$ cat src/rtl/ram_arb_pkg.sv
// Shared constants and state encoding for the RAM arbiter slice.
// Latency: n/a (types and constants only).
// Backpressure: n/a.
package ram_arb_pkg;

    localparam int DEF_ADDR_W = 5;
    localparam int DEF_DATA_W = 32;

    // Requester indices, also used as bit positions in req/grant vectors
    localparam int REQ_A = 0;
    localparam int REQ_B = 1;

    typedef enum logic [1:0] {
        ST_INIT   = 2'd0,
        ST_IDLE   = 2'd1,
        ST_ACCESS = 2'd2,
        ST_RESP   = 2'd3
    } state_e;

endpackage

$ cat src/rtl/rr_arb2.sv
// Two-way round-robin pick with a registered priority pointer.
// Latency: grant is combinational from req; the pointer updates on the clock edge when advance is high.
// Backpressure: none; the caller decides when a pick is consumed via advance.
module rr_arb2
    import ram_arb_pkg::*;
(
    input  logic       clk,
    input  logic       rst_n,
    input  logic [1:0] req,
    input  logic       advance,
    output logic [1:0] grant
);

    // Index of the requester that wins a tie
    logic ptr_q;
    logic ptr_d;

    // One-hot pick: a lone requester always wins, a tie goes to the pointer
    always_comb begin
        grant = 2'b00;
        case (req)
            2'b01:   grant = 2'b01;
            2'b10:   grant = 2'b10;
            2'b11:   grant = ptr_q ? 2'b10 : 2'b01;
            default: grant = 2'b00;
        endcase
    end

    // After any consumed grant the other requester gets priority
    always_comb begin
        ptr_d = ptr_q;
        if (advance && (grant != 2'b00)) begin
            ptr_d = grant[REQ_A];
        end
    end

    // Pointer register, A first out of reset
    always_ff @(posedge clk) begin
        if (!rst_n) begin
            ptr_q <= 1'(REQ_A);
        end else begin
            ptr_q <= ptr_d;
        end
    end

endmodule

$ cat src/rtl/ram_arbiter.sv
// Two-requester round-robin arbiter/sequencer owning the single-port RAM pins; optional RAM_INIT_EN zero-fills the RAM after reset.
// Latency: gnt one cycle after req is sampled in IDLE; write lands 1 cycle after gnt; read rvalid 3 cycles after gnt.
// Backpressure: requesters hold req/we/addr/wdata until their gnt pulse; one access in flight, no queueing.
module ram_arbiter
    import ram_arb_pkg::*;
#(
    parameter int ADDR_W = DEF_ADDR_W,
    parameter int DATA_W = DEF_DATA_W
) (
    input  logic              clk,
    input  logic              rst_n,
    input  logic              a_req,
    input  logic              a_we,
    input  logic [ADDR_W-1:0] a_addr,
    input  logic [DATA_W-1:0] a_wdata,
    output logic              a_gnt,
    output logic              a_rvalid,
    output logic [DATA_W-1:0] a_rdata,
    input  logic              b_req,
    input  logic              b_we,
    input  logic [ADDR_W-1:0] b_addr,
    input  logic [DATA_W-1:0] b_wdata,
    output logic              b_gnt,
    output logic              b_rvalid,
    output logic [DATA_W-1:0] b_rdata,
    output logic              ram_ena,
    output logic              ram_wena,
    output logic [ADDR_W-1:0] ram_addr,
    output logic [DATA_W-1:0] ram_wdata,
    input  logic [DATA_W-1:0] ram_rdata,
    output logic              busy
);

    state_e            state_q;
    state_e            state_d;
    logic [1:0]        gnt_q;
    logic [1:0]        rvalid_q;
    logic              we_q;        // direction of the access in flight
    logic              owner_q;     // requester index owning the access in flight
    logic [DATA_W-1:0] a_rdata_q;
    logic [DATA_W-1:0] b_rdata_q;
    logic              ram_ena_q;
    logic              ram_wena_q;
    logic [ADDR_W-1:0] ram_addr_q;
    logic [DATA_W-1:0] ram_wdata_q;
    logic              busy_q;
    logic [1:0]        pick;
    logic              arb_en;
`ifdef RAM_INIT_EN
    logic [ADDR_W-1:0] init_cnt_q;
    logic              init_last_q; // the top address has been issued
`endif

    // Next state; the gnt cycle itself is spent in IDLE with gnt_q set
    always_comb begin
        state_d = state_q;
        case (state_q)
`ifdef RAM_INIT_EN
            ST_INIT:   state_d = init_last_q ? ST_IDLE : ST_INIT;
`endif
            ST_IDLE:   state_d = (gnt_q != 2'b00) ? ST_ACCESS : ST_IDLE;
            ST_ACCESS: state_d = we_q ? ST_IDLE : ST_RESP;
            ST_RESP:   state_d = ST_IDLE;
            default:   state_d = ST_IDLE;
        endcase
    end

    // Arbitrate whenever the next cycle is IDLE, so a grant can show in that IDLE cycle
    assign arb_en = (state_d == ST_IDLE);

    rr_arb2 u_rr_arb2 (
        .clk     (clk),
        .rst_n   (rst_n),
        .req     ({b_req, a_req}),
        .advance (arb_en),
        .grant   (pick)
    );

    // State, grant, RAM drive and response registers; RAM pins follow state_d so they line up with state_q
    always_ff @(posedge clk) begin
        if (!rst_n) begin
`ifdef RAM_INIT_EN
            state_q     <= ST_INIT;
            init_cnt_q  <= '0;
            init_last_q <= 1'b0;
`else
            state_q     <= ST_IDLE;
`endif
            gnt_q       <= 2'b00;
            rvalid_q    <= 2'b00;
            we_q        <= 1'b0;
            owner_q     <= 1'b0;
            a_rdata_q   <= '0;
            b_rdata_q   <= '0;
            ram_ena_q   <= 1'b0;
            ram_wena_q  <= 1'b0;
            ram_addr_q  <= '0;
            ram_wdata_q <= '0;
            busy_q      <= 1'b0;
        end else begin
            state_q    <= state_d;
            busy_q     <= (state_d != ST_IDLE);
            ram_ena_q  <= (state_d != ST_IDLE);
            ram_wena_q <= (state_d == ST_INIT) || ((state_d == ST_ACCESS) && we_q);
            gnt_q      <= arb_en ? pick : 2'b00;

            // Latch the winner's command; later changes on its inputs are ignored
            if (arb_en && (pick != 2'b00)) begin
                owner_q     <= pick[REQ_B];
                we_q        <= pick[REQ_B] ? b_we    : a_we;
                ram_addr_q  <= pick[REQ_B] ? b_addr  : a_addr;
                ram_wdata_q <= pick[REQ_B] ? b_wdata : a_wdata;
            end

`ifdef RAM_INIT_EN
            // One zero write per cycle, counter wraps back to 0 after the top address
            if (state_d == ST_INIT) begin
                ram_addr_q  <= init_cnt_q;
                ram_wdata_q <= '0;
                init_cnt_q  <= init_cnt_q + 1'b1;
                init_last_q <= (init_cnt_q == {ADDR_W{1'b1}});
            end
`endif

            // Capture read data at the end of RESP and route it to the owner
            rvalid_q <= 2'b00;
            if (state_q == ST_RESP) begin
                if (owner_q) begin
                    b_rdata_q       <= ram_rdata;
                    rvalid_q[REQ_B] <= 1'b1;
                end else begin
                    a_rdata_q       <= ram_rdata;
                    rvalid_q[REQ_A] <= 1'b1;
                end
            end
        end
    end

    assign a_gnt     = gnt_q[REQ_A];
    assign b_gnt     = gnt_q[REQ_B];
    assign a_rvalid  = rvalid_q[REQ_A];
    assign b_rvalid  = rvalid_q[REQ_B];
    assign a_rdata   = a_rdata_q;
    assign b_rdata   = b_rdata_q;
    assign ram_ena   = ram_ena_q;
    assign ram_wena  = ram_wena_q;
    assign ram_addr  = ram_addr_q;
    assign ram_wdata = ram_wdata_q;
    assign busy      = busy_q;

endmodule

$ cat config.mk
export PLATFORM = asap7
export DESIGN_NAME = ram_arbiter
export DESIGN_NICKNAME = d
export VERILOG_FILES = /design/src/rtl/ram_arb_pkg.sv /design/src/rtl/rr_arb2.sv /design/src/rtl/ram_arbiter.sv
export SDC_FILE = /design/constraint.sdc
export NUM_CORES = 1
export LEC_CHECK = 0
export ABC_AREA = 1
export BUFFER_PORTS_ARGS = -buffer_cell BUFx2_ASAP7_75t_R
export CAP_MARGIN = 20
export CELL_PAD_IN_SITES_DETAIL_PLACEMENT = 1
export CELL_PAD_IN_SITES_GLOBAL_PLACEMENT = 1
export CORE_ASPECT_RATIO = 0.7
export CORE_MARGIN = 1
export CORE_UTILIZATION = 40
export CORNER = BC
export DETAILED_ROUTE_END_ITERATION = 8
export PLACE_DENSITY = 0.87
export REMOVE_ABC_BUFFERS = 1
export SYNTH_ARGS = -nofsm -noshare
export SYNTH_HDL_FRONTEND = slang
export SYNTH_HIERARCHICAL = 1
export SYNTH_MINIMUM_KEEP_SIZE = 0
export SYNTH_SLANG_ARGS = --single-unit
$ cat constraint.sdc
# times in ps, capacitances in fF
create_clock -name clk -period 320 [get_ports clk]
set_clock_uncertainty 10 [all_clocks]
set_input_delay 64 -clock clk [delete_from_list [all_inputs] [get_ports clk]]
set_output_delay 64 -clock clk [all_outputs]
set_load 10 [all_outputs]
==> out/results.md, run 1 <==
- **CTS tree** built
- **maximum VDD drop** 6.709 mV
- **highest clock rate** 4453 MHz
- **buffers inserted during post-CTS setup optimization** 0
- **destination of the worst register-to-register timing path** ram_wdata[30]$_SDFFE_PN0P_
- **Starting DRT DRC Count** 83
- **Slew Limit Headroom** 66.01%
- **worst-skew pair later-pin latency** 51 ps
- **crit path time final** 224.6 ps
- **number of global-route vias before repair** 5520
- **gr ovfl total** 0
- **FF-to-FF Start** u_rr_arb2/ptr_q$_SDFFE_PN0P_
- **total via count after detailed routing** 5572
- **Max H-tree Level** 3
- **CP Data Required Time** 352 ps
- **worst-case register-to-register setup slack** 95 ps
- **number of distinct library cells after synthesis** 23
- **DRT Wirelength** 1.634 mm
- **detailed-route wire length per cell** 1.810 microns
- **worst hold path type** in -> reg
- **max-cap violation count** 0
- **setup repair after global routing missed its margin** no
- **transition time at the pin with the least slew margin** 108.8 ps
- **total number of clock tree sinks** 111
- **Cell Rows** 42
- **wire length on M4** 165 microns
- **proportion of netlist area held by the largest area contributor** 42.92%
- **chip width** 18.41 microns
- **layout cell share with drive strength beyond 1** 49.57%
- **die area** 248.3 sq um
- **most frequently used flop master after synthesis** DFFHQNx1_ASAP7_75t_R
- **Min Hold Slack** 21.19 ps
- **Max Buffers Root-to-Sink** 2
- **worst setup path class** reg -> reg
- **DRC errors left** 0
- **via density per instance** 6.171
- **final estimated routing congestion in global placement** 0.5281
- **count of mapped cells out of synthesis** 612
- **Worst Reg2Reg Path Length in Cells** 8
- **endpoint type of the worst setup path** flip-flop
- **M2 WL** 680 microns
- **Hold Path Sink** b_rdata[5]$_SDFFE_PN0P_
- **area of the core region** 185.5 sq um
- **dominant combinational cell family by area after synthesis** simple AND/OR/NAND/NOR gates
- **global-route wire length before repair** 2.607 mm
- **Die Y** 13.49 microns
- **Detailed Place HPWL** 1.288 mm
- **Setup WS pre-CTS** 67.99 ps
- **worst hold path depth** 2
- **Max Slew Vio Count** 0
- **count of final setup violators** 0
- **final setup TNS** 0 ps
- **crit-path max FO** 23
- **Cell Count, Final, Fillers Out** 903
- **number of buffers created by CTS** 9
- **nets** 926
- **total global-route track usage** 7.967%
- **post-synthesis simple-gate area fraction** 23.99%
- **adder and majority gate portion of the synthesized area** 0%
- **Area Overhead vs Synth** 24.30%
- **worst path arrival time** 256 ps
- **number of diodes added for antenna fixing** 0
- **start point of the worst hold path** ram_rdata[5]
- **flip-flop and latch count after synthesis** 111
- **clock input transition at the sequential cells of the worst setup and hold paths** 26 ps
- **Post-Syn Area per Cell** 0.1232 sq um
- **Top Ports** 220
- **async set-reset flop share out of synthesis** 0%
- **Leak** 0.05819 uW
- **M3 wirelength from detailed routing** 679 microns
- **synthesized-area fraction occupied by ao, oa, aoi and oai cells** 20.76%
- **post-synthesis sequential area ratio** 42.92%
- **number of cells after detailed placement** 887
- **final total power** 1439 uW
- **number of hold-slack violations in the final timing report** 0
- **clock tree root buffer cell** BUFx4_ASAP7_75t_R
- **Starting Density** 40.65%
- **Yosys warning count** 33
- **post-detailed-route count of antenna-violating nets** 0
- **share of the cycle needed by the critical path after routing** 70.17%
- **XOR/XNOR share of the synthesized area** 0%
- **cell type with the highest aggregate area in the netlist** DFFHQNx1_ASAP7_75t_R
- **largest net degree at the start of global routing** 48
- **outcome** completed
- **count of port buffers added during placement** 219
- **CTS resizes** 0
- **Setup crit start kind** flip-flop
- **top cells by area in the synthesized netlist** DFFHQNx1_ASAP7_75t_R 43%, OA211x2_ASAP7_75t_R 9.9%, AND2x2_ASAP7_75t_R 9.0%
- **post-synth design cell area** 75.42 sq um
- **total power divided by cell area** 15350 nW/um^2
- **first-pass iteration count of the detailed router** 4
- **hold_buf cts** 0
- **worst-case setup margin in the final layout** 95.44 ps
==> cell usage after synthesis, types with 3 or more instances <==
master and n:
NAND2x1_ASAP7_75t_R 69, INVx1_ASAP7_75t_R 110, OA211x2_ASAP7_75t_R 64, OAI21x1_ASAP7_75t_R 40, AND2x2_ASAP7_75t_R 78, BUFx6f_ASAP7_75t_R 6, BUFx3_ASAP7_75t_R 4, BUFx2_ASAP7_75t_R 28
BUFx12f_ASAP7_75t_R 3, NOR2x1_ASAP7_75t_R 45, DFFHQNx1_ASAP7_75t_R 111, AO21x1_ASAP7_75t_R 38
==> how the worst max path moves through the flow <==
stage	to	from	cells after the start
floorplan	ram_addr[0]$_SDFFE_PN0P_	a_req	6
global placement	ram_wdata[30]$_SDFFE_PN0P_	a_req	8
finish	ram_wdata[30]$_SDFFE_PN0P_	u_rr_arb2/ptr_q$_SDFFE_PN0P_	8
global route	ram_wdata[9]$_SDFFE_PN0P_	u_rr_arb2/ptr_q$_SDFFE_PN0P_	8
detailed placement	ram_wdata[30]$_SDFFE_PN0P_	a_req	8
CTS	ram_wdata[30]$_SDFFE_PN0P_	u_rr_arb2/ptr_q$_SDFFE_PN0P_	8
==> cells by family (layout without fill, tap and decap cells) <==
| group | count (synthesis) | after routing |
|---|---|---|
| and+or+nand+nor | 201 | 201 |
| DFF | 111 | 111 |
| buffers and inverters | 156 | 363 |
| AOI/OAI and AO/OA | 144 | 144 |
==> layout by cell type, fill, tap and decap left out <==
master                    instances
NAND2x2_ASAP7_75t_R               4
INVx1_ASAP7_75t_R               110
DFFHQNx1_ASAP7_75t_R            111
NOR2x2_ASAP7_75t_R                2
BUFx4_ASAP7_75t_R                 9
AO21x1_ASAP7_75t_R               38
INVx4_ASAP7_75t_R                 1
BUFx6f_ASAP7_75t_R                3
AND2x2_ASAP7_75t_R               78
CKINVDCx6p67_ASAP7_75t_R          1
NAND2x1_ASAP7_75t_R              67
OA21x2_ASAP7_75t_R                2
OA211x2_ASAP7_75t_R              64
CKINVDCx5p33_ASAP7_75t_R          2
INVx5_ASAP7_75t_R                 1
NAND3x1_ASAP7_75t_R               1
NAND3x2_ASAP7_75t_R               1
INVx2_ASAP7_75t_R                 2
INVx3_ASAP7_75t_R                 1
OR2x2_ASAP7_75t_R                 2
BUFx24_ASAP7_75t_R                1
OAI21x1_ASAP7_75t_R              40
AND3x1_ASAP7_75t_R                1
NOR2x1_ASAP7_75t_R               45
BUFx3_ASAP7_75t_R                12
BUFx2_ASAP7_75t_R               220
==> stage by stage <==
step	cell area, sq um	util [%]
6_report	93.75	50.53
5_1_grt	93.75	50.53
4_1_cts	93.75	50.53
3_5_place_dp	91.15	49.13
3_3_place_gp	91.15	49.13
2_1_floorplan	71.14	-
==> per-layer routing <==
metal | global-route usage (%) | part of all wire (%)
M6 | 0 | 0
M7 | 0 | 0
M3 | 14.11 | 42
M2 | 18.26 | 42
M5 | 2.970 | 6.7
M4 | 4.004 | 10
==> cell type report <==
type                    count  area (sq um)
flip-flops and latches    111         32.37
repair buffers            234         17.45
clock buffers              11         1.429
clock inverters             5         1.166
multi-input cells         345         33.87
well taps                  84         2.449
inverters                 113         5.016
fillers                  1350         91.80
==> worst max-delay path: stages (launching register included) <==
cell and delay [ps]:
DFFHQNx1_ASAP7_75t_R 45, INVx2_ASAP7_75t_R 12, NAND2x2_ASAP7_75t_R 8, AND2x2_ASAP7_75t_R 16, OR2x2_ASAP7_75t_R 19, NAND3x2_ASAP7_75t_R 38
BUFx3_ASAP7_75t_R 36, OAI21x1_ASAP7_75t_R 11, NOR2x1_ASAP7_75t_R 9
==> where the power goes <==
| group | total [uW] | leakage (uW) | internal [uW] | switching, uW |
|---|---|---|---|---|
| registers | 624 | 0.0180 | 593 | 30.5 |
| logic | 496 | 0.0385 | 186 | 311 |
| clock network | 318 | 0.00162 | 128 | 190 |
| total | 1440 | 0.0582 | 907 | 531 |
==> flip-flops by register name, indices dropped and copies added (netlist names), 2 cells and up <==
register and flops:
a_rdata 32, b_rdata 32, ram_wdata 32, ram_addr 5, gnt_q 2, rvalid_q 2
state_q 2
Note: power is estimated with default switching activity, not from simulation.
==> inputs of run 2 (changes only) <==
--- a/config.mk
+++ b/config.mk
@@ -12,10 +12,10 @@
 export CELL_PAD_IN_SITES_GLOBAL_PLACEMENT = 1
 export CORE_ASPECT_RATIO = 0.7
 export CORE_MARGIN = 1
-export CORE_UTILIZATION = 40
+export CORE_UTILIZATION = 34
 export CORNER = BC
 export DETAILED_ROUTE_END_ITERATION = 8
-export PLACE_DENSITY = 0.87
+export PLACE_DENSITY = 0.79
 export REMOVE_ABC_BUFFERS = 1
 export SYNTH_ARGS = -nofsm -noshare
 export SYNTH_HDL_FRONTEND = slang
==> constraint.sdc (replaced) <==
# times in ps, capacitances in fF
create_clock -name clk -period 180 [get_ports clk]
set_clock_uncertainty 10 [all_clocks]
set_input_delay 36 -clock clk [delete_from_list [all_inputs] [get_ports clk]]
set_output_delay 36 -clock clk [all_outputs]
set_load 10 [all_outputs]
==> run 2 against run 1 <==
  * The flow now finishes with violations (setup timing)
  * Global-route usage up 0.15 points
  * Register-to-register slack worse by 110 ps
  * Flip-flop and latch count unchanged
  * Worst hold slack worse by 18 ps
  * Sequential power up 78%
  * Power up 87%
  * Final cell count up 13%
  * Utilization down 1.4 points
  * Critical path type unchanged
==> out/results.md, run 2 (same netlist as run 1, synthesis figures left out) <==
- **worst setup path class** reg -> reg
- **setup repair after global routing missed its margin** yes
- **CTS tree** built
- **worst hold path depth** 4
- **Starting Density** 34.94%
- **endpoint type of the worst setup path** flip-flop
- **count of port buffers added during placement** 219
- **DRC errors left** 0
- **worst-case register-to-register setup slack** -13 ps
- **final total power** 2691 uW
- **Setup crit start kind** flip-flop
- **worst path arrival time** 225 ps
- **DRT Wirelength** 2.016 mm
- **slowest cell delay on critical path** 45 ps
- **total via count after detailed routing** 6229
- **post-detailed-route count of antenna-violating nets** 0
- **Top Ports** 220
- **most common library cell in the layout ignoring fill and taps** BUFx2_ASAP7_75t_R
- **Detailed Place HPWL** 1.372 mm
- **Die Y** 14.46 microns
- **nets** 1039
- **Worst Reg2Reg Path Length in Cells** 7
- **via density per instance** 6.095
- **number of hold-slack violations in the final timing report** 0
- **total global-route track usage** 8.112%
- **total number of clock tree sinks** 111
- **worst-case setup margin in the final layout** -12.77 ps
- **Max Buffers Root-to-Sink** 2
- **number of diodes added for antenna fixing** 0
- **violated checks** setup timing
- **crit path cell chain** INVx2 > OA21x2 > OR2x2 > NAND3x2 > BUFx6f > OAI21x1 > NOR2x1
- **Starting DRT DRC Count** 123
- **first-pass iteration count of the detailed router** 4
- **Cell Rows** 45
- **Max Slew Vio Count** 0
- **share of the cycle needed by the critical path after routing** 107.1%
- **count of final setup violators** 41
- **Area Overhead vs Synth** 40.58%
- **global-route wire length before repair** 3.014 mm
- **crit-path max FO** 14
- **crit path time final** 192.8 ps
- **highest clock rate** 5187 MHz
- **worst hold path type** in -> reg
- **core utilization of the finished layout** 49.12%
- **total power divided by cell area** 25380 nW/um^2
- **CP Data Required Time** 213 ps
- **number of global-route vias before repair** 5980
- **Slew Limit Headroom** 81.39%
- **Stages on worst setup path** 7
- **outcome** finished with violations
- **number of buffer and inverter stages on the critical path** 2
- **Max H-tree Level** 3
- **layout cell share with drive strength beyond 1** 55.79%
- **final estimated routing congestion in global placement** 0.5394
- **clock input transition at the sequential cells of the worst setup and hold paths** 28 ps
- **number of buffers created by CTS** 9
- **Leak** 0.07331 uW
- **die area** 286.3 sq um
- **area of the core region** 215.9 sq um
- **max-cap violation count** 0
- **maximum VDD drop** 7.195 mV
- **gr ovfl total** 0
- **clock tree root buffer cell** BUFx4_ASAP7_75t_R
- **kind of cell adding the most delay to the critical path** simple AND/OR/NAND/NOR gates
- **detailed-route wire length per cell** 1.973 microns
- **chip width** 19.80 microns
- **slowest cell on the critical path** DFFHQNx1_ASAP7_75t_R
- **worst-skew pair later-pin latency** 53 ps
- **transition time at the pin with the least slew margin** 59.55 ps
- **Min Hold Slack** 2.908 ps
- **most frequent cells in the layout** 183 x BUFx2_ASAP7_75t_R, 127 x BUFx3_ASAP7_75t_R, 111 x DFFHQNx1_ASAP7_75t_R
- **largest net degree at the start of global routing** 37
==> run 2: routing by layer <==
metal,up-vias,routed length [microns],GRT usage [%]
M6,0,0,0
M4,130,194,3.559
M7,-,0,0
M5,0,101,2.921
M2,3231,812,18.89
M1,2523,-,-
M3,345,908,14.53
==> run 2: worst paths after layout <==
check	end	from
setup / recovery	ram_wdata[29]$_SDFFE_PN0P_	u_rr_arb2/ptr_q$_SDFFE_PN0P_
hold / removal	ram_wdata[17]$_SDFFE_PN0P_	a_wdata[17]
setup reg to reg	ram_wdata[29]$_SDFFE_PN0P_	u_rr_arb2/ptr_q$_SDFFE_PN0P_
hold reg to reg	ram_wena$_SDFF_PN0_	we_q$_SDFFE_PN0P_
==> run 2: tightest hold or removal path: stages <==
cell                 delay (ps)
BUFx2_ASAP7_75t_R            11
AO21x1_ASAP7_75t_R           15
OAI21x1_ASAP7_75t_R           8
NOR2x1_ASAP7_75t_R            7
==> run 2: power breakdown <==
part | leakage, uW | switching (uW) | internal (uW)
logic | 0.0538 | 588 | 439
registers | 0.0180 | 54.2 | 1060
clock network | 0.00151 | 360 | 194
total | 0.0733 | 1000 | 1690
==> run 2: repair_timing <==
action	4_1_cts	5_1_grt
setup buffers	2	28
endpoints found under the hold margin	97	1
setup endpoints to repair	57	141
hold buffers	65	1
cloned	1	0
pin swaps	1	11
gates resized for setup	39	108
==> run 2: stage by stage <==
step | setup TNS, ps | instance area (sq um) | instances | worst slack, ps
after detailed placement | -438.4 | 93.43 | 909 | -15.37
after global placement | -348.5 | 93.43 | 909 | -11.90
final | -357.9 | 106.0 | 1022 | -12.77
after floorplan | -10453 | 71.14 | 569 | -102.9
after global routing | -662.9 | 106.0 | 1022 | -18.79
after CTS | -320.6 | 101.4 | 993 | -10.52
==> run 2: final cells by class <==
type | instances | area [sq um]
Clock buffer | 10 | 1.152
Sequential cell | 111 | 32.37
Timing Repair Buffer | 347 | 29.96
Fill cell | 1508 | 109.8
Inverter | 113 | 5.016
Multi-Input combinational cell | 345 | 33.99
Clock inverter | 6 | 0.9185
Tap cell | 90 | 2.624
==> inputs of run 3 (changes only) <==
--- a/config.mk
+++ b/config.mk
@@ -6,16 +6,17 @@
 export NUM_CORES = 1
 export LEC_CHECK = 0
 export ABC_AREA = 1
+export ABC_CLOCK_PERIOD_IN_PS = 226
 export BUFFER_PORTS_ARGS = -buffer_cell BUFx2_ASAP7_75t_R
 export CAP_MARGIN = 20
 export CELL_PAD_IN_SITES_DETAIL_PLACEMENT = 1
 export CELL_PAD_IN_SITES_GLOBAL_PLACEMENT = 1
 export CORE_ASPECT_RATIO = 0.7
 export CORE_MARGIN = 1
-export CORE_UTILIZATION = 34
+export CORE_UTILIZATION = 40
 export CORNER = BC
 export DETAILED_ROUTE_END_ITERATION = 8
-export PLACE_DENSITY = 0.79
+export PLACE_DENSITY = 0.87
 export REMOVE_ABC_BUFFERS = 1
 export SYNTH_ARGS = -nofsm -noshare
 export SYNTH_HDL_FRONTEND = slang
==> constraint.sdc (replaced) <==
# times in ps, capacitances in fF
create_clock -name clk -period 226 [get_ports clk]
set_clock_uncertainty 10 [all_clocks]
set_input_delay 45.2 -clock clk [delete_from_list [all_inputs] [get_ports clk]]
set_output_delay 45.2 -clock clk [all_outputs]
set_load 10 [all_outputs]
==> run 3 against run 2 <==
  * The run now ends clean
  * Sequential share of layout area rose by 3.7 points
  * Flip-flop and latch count did not move
  * Count of clock-buffer cells in the layout rose by 2
  * Wire length fell by 14%
  * Sequential power fell by 20%
  * Design area fell by 11%
  * Non-clock buffer count fell by 100
  * Register-to-register slack improved by 44 ps
  * Clock power fell by 25%
  * Critical path type is now reg -> out
==> out/results.md, run 3 (same netlist as run 1, synthesis figures left out) <==
- **outcome** completed
- **post-route cell area** 94.65 sq um
- **largest net degree at the start of global routing** 39
- **total power divided by cell area** 21290 nW/um^2
- **post-detailed-route count of antenna-violating nets** 0
- **clock input transition at the sequential cells of the worst setup and hold paths** 24 ps
- **placed standard-cell area** 91.94 sq um
- **layout cell share with drive strength beyond 1** 50.36%
- **buffers inserted during post-CTS setup optimization** 0
- **Max Slew Vio Count** 0
- **number of global-route vias before repair** 5651
- **number of diodes added for antenna fixing** 0
- **DRT Wirelength** 1.731 mm
- **crit path time final** 197.7 ps
- **transition time at the pin with the least slew margin** 84.31 ps
- **chip width** 18.41 microns
- **total via count after detailed routing** 5666
- **count of port buffers added during placement** 219
- **Starting DRT DRC Count** 97
- **Area Overhead vs Synth** 25.50%
- **detailed-route wire length per cell** 1.890 microns
- **first-pass iteration count of the detailed router** 3
- **share of the cycle needed by the critical path after routing** 87.50%
- **most frequent cells in the layout** 230 x BUFx2_ASAP7_75t_R, 111 x DFFHQNx1_ASAP7_75t_R, 110 x INVx1_ASAP7_75t_R
- **Detailed Place HPWL** 1.325 mm
- **maximum VDD drop** 9.533 mV
- **worst setup path class** reg -> out
- **highest clock rate** 5057 MHz
- **number of buffers created by CTS** 9
- **CTS resizes** 0
- **Slew Limit Headroom** 73.65%
- **count of final setup violators** 0
- **nets** 939
- **Die Y** 13.49 microns
- **Top Ports** 220
- **clock tree root buffer cell** BUFx4_ASAP7_75t_R
- **Setup crit start kind** flip-flop
- **global-route wire length before repair** 2.701 mm
- **die area** 248.3 sq um
- **Max H-tree Level** 3
- **worst path arrival time** 143 ps
- **max-cap violation count** 0
- **total number of clock tree sinks** 111
- **CTS tree** built
- **Leak** 0.05925 uW
- **number of hold-slack violations in the final timing report** 0
- **Cell Rows** 42
- **setup repair after global routing missed its margin** no
- **CP Data Required Time** 171 ps
- **worst-skew pair later-pin latency** 51 ps
- **final estimated routing congestion in global placement** 0.5399
- **Setup WS pre-CTS** 25.41 ps
- **gr ovfl total** 0
- **number of filler instances in the final layout** 1364
- **final setup TNS** 0 ps
- **total global-route track usage** 8.254%
- **area of the core region** 185.5 sq um
- **Max Buffers Root-to-Sink** 2
- **most common library cell in the layout ignoring fill and taps** BUFx2_ASAP7_75t_R
- **via density per instance** 6.186
- **worst hold path type** in -> reg
- **DRC errors left** 0
- **crit-path max FO** 4
- **Min Hold Slack** 2.976 ps
- **endpoint type of the worst setup path** output port
- **worst-case setup margin in the final layout** 28.26 ps
- **Starting Density** 40.65%
## run 3: power by group
group	total (uW)	leakage (uW)	internal (uW)	switching, uW
sequential	884	0.0180	840	44.1
combinational	713	0.0398	270	442
clock	418	0.00140	159	260
## run 3: per-layer routing
layer  GRT usage [%]  vias to the layer above  routed length (microns)
M7                 0                        -                        0
M6                 0                        0                        0
M5             3.103                        0                      112
M4             3.552                      137                      184
M3             14.84                      340                      744
M2             19.18                     2866                      689
M1                 -                     2323                        -
## run 3: critical path, stage by stage, from the launching register on
cell                  delay, ps
DFFHQNx1_ASAP7_75t_R         49
INVx4_ASAP7_75t_R            13
BUFx2_ASAP7_75t_R            28
## run 3: final cells by class
type                            count  area [sq um]  area share, %
Multi-Input combinational cell    345         33.87          35.78
Sequential cell                   111         32.37          34.20
Timing Repair Buffer              247         18.97          20.04
Inverter                          113         5.016          5.299
Tap cell                           84         2.449          2.588
Clock buffer                       12         1.341          1.417
Clock inverter                      4        0.6415         0.6778
## run 3: path summary, 6_finish.rpt
path,start,to,slack [ps],cells after the start
worst min register to register,we_q$_SDFFE_PN0P_,ram_wena$_SDFF_PN0_,32,1
worst max register to register,u_rr_arb2/ptr_q$_SDFFE_PN0P_,ram_wdata[14]$_SDFFE_PN0P_,32,7
worst min-delay path,ram_rdata[6],b_rdata[6]$_SDFFE_PN0P_,3,2
worst max-delay path,state_q[1]$_SDFF_PN0_,busy,28,2
## run 3: repair_timing
action	CTS	global route
hold endpoints to repair	0	12
setup endpoints to repair	0	0
hold buffers	0	10
## run 3: per-stage QoR
| step | std cells | total power [uW] | util, % |
|---|---|---|---|
| detailed placement | 890 | 1625 | 49.55 |
| floorplan | 569 | 1459 | - |
| global placement | 890 | 1620 | 49.55 |
| global route | 916 | 2074 | 51.01 |
| finish | 916 | 2015 | 51.01 |
| CTS | 906 | 2023 | 50.62 |
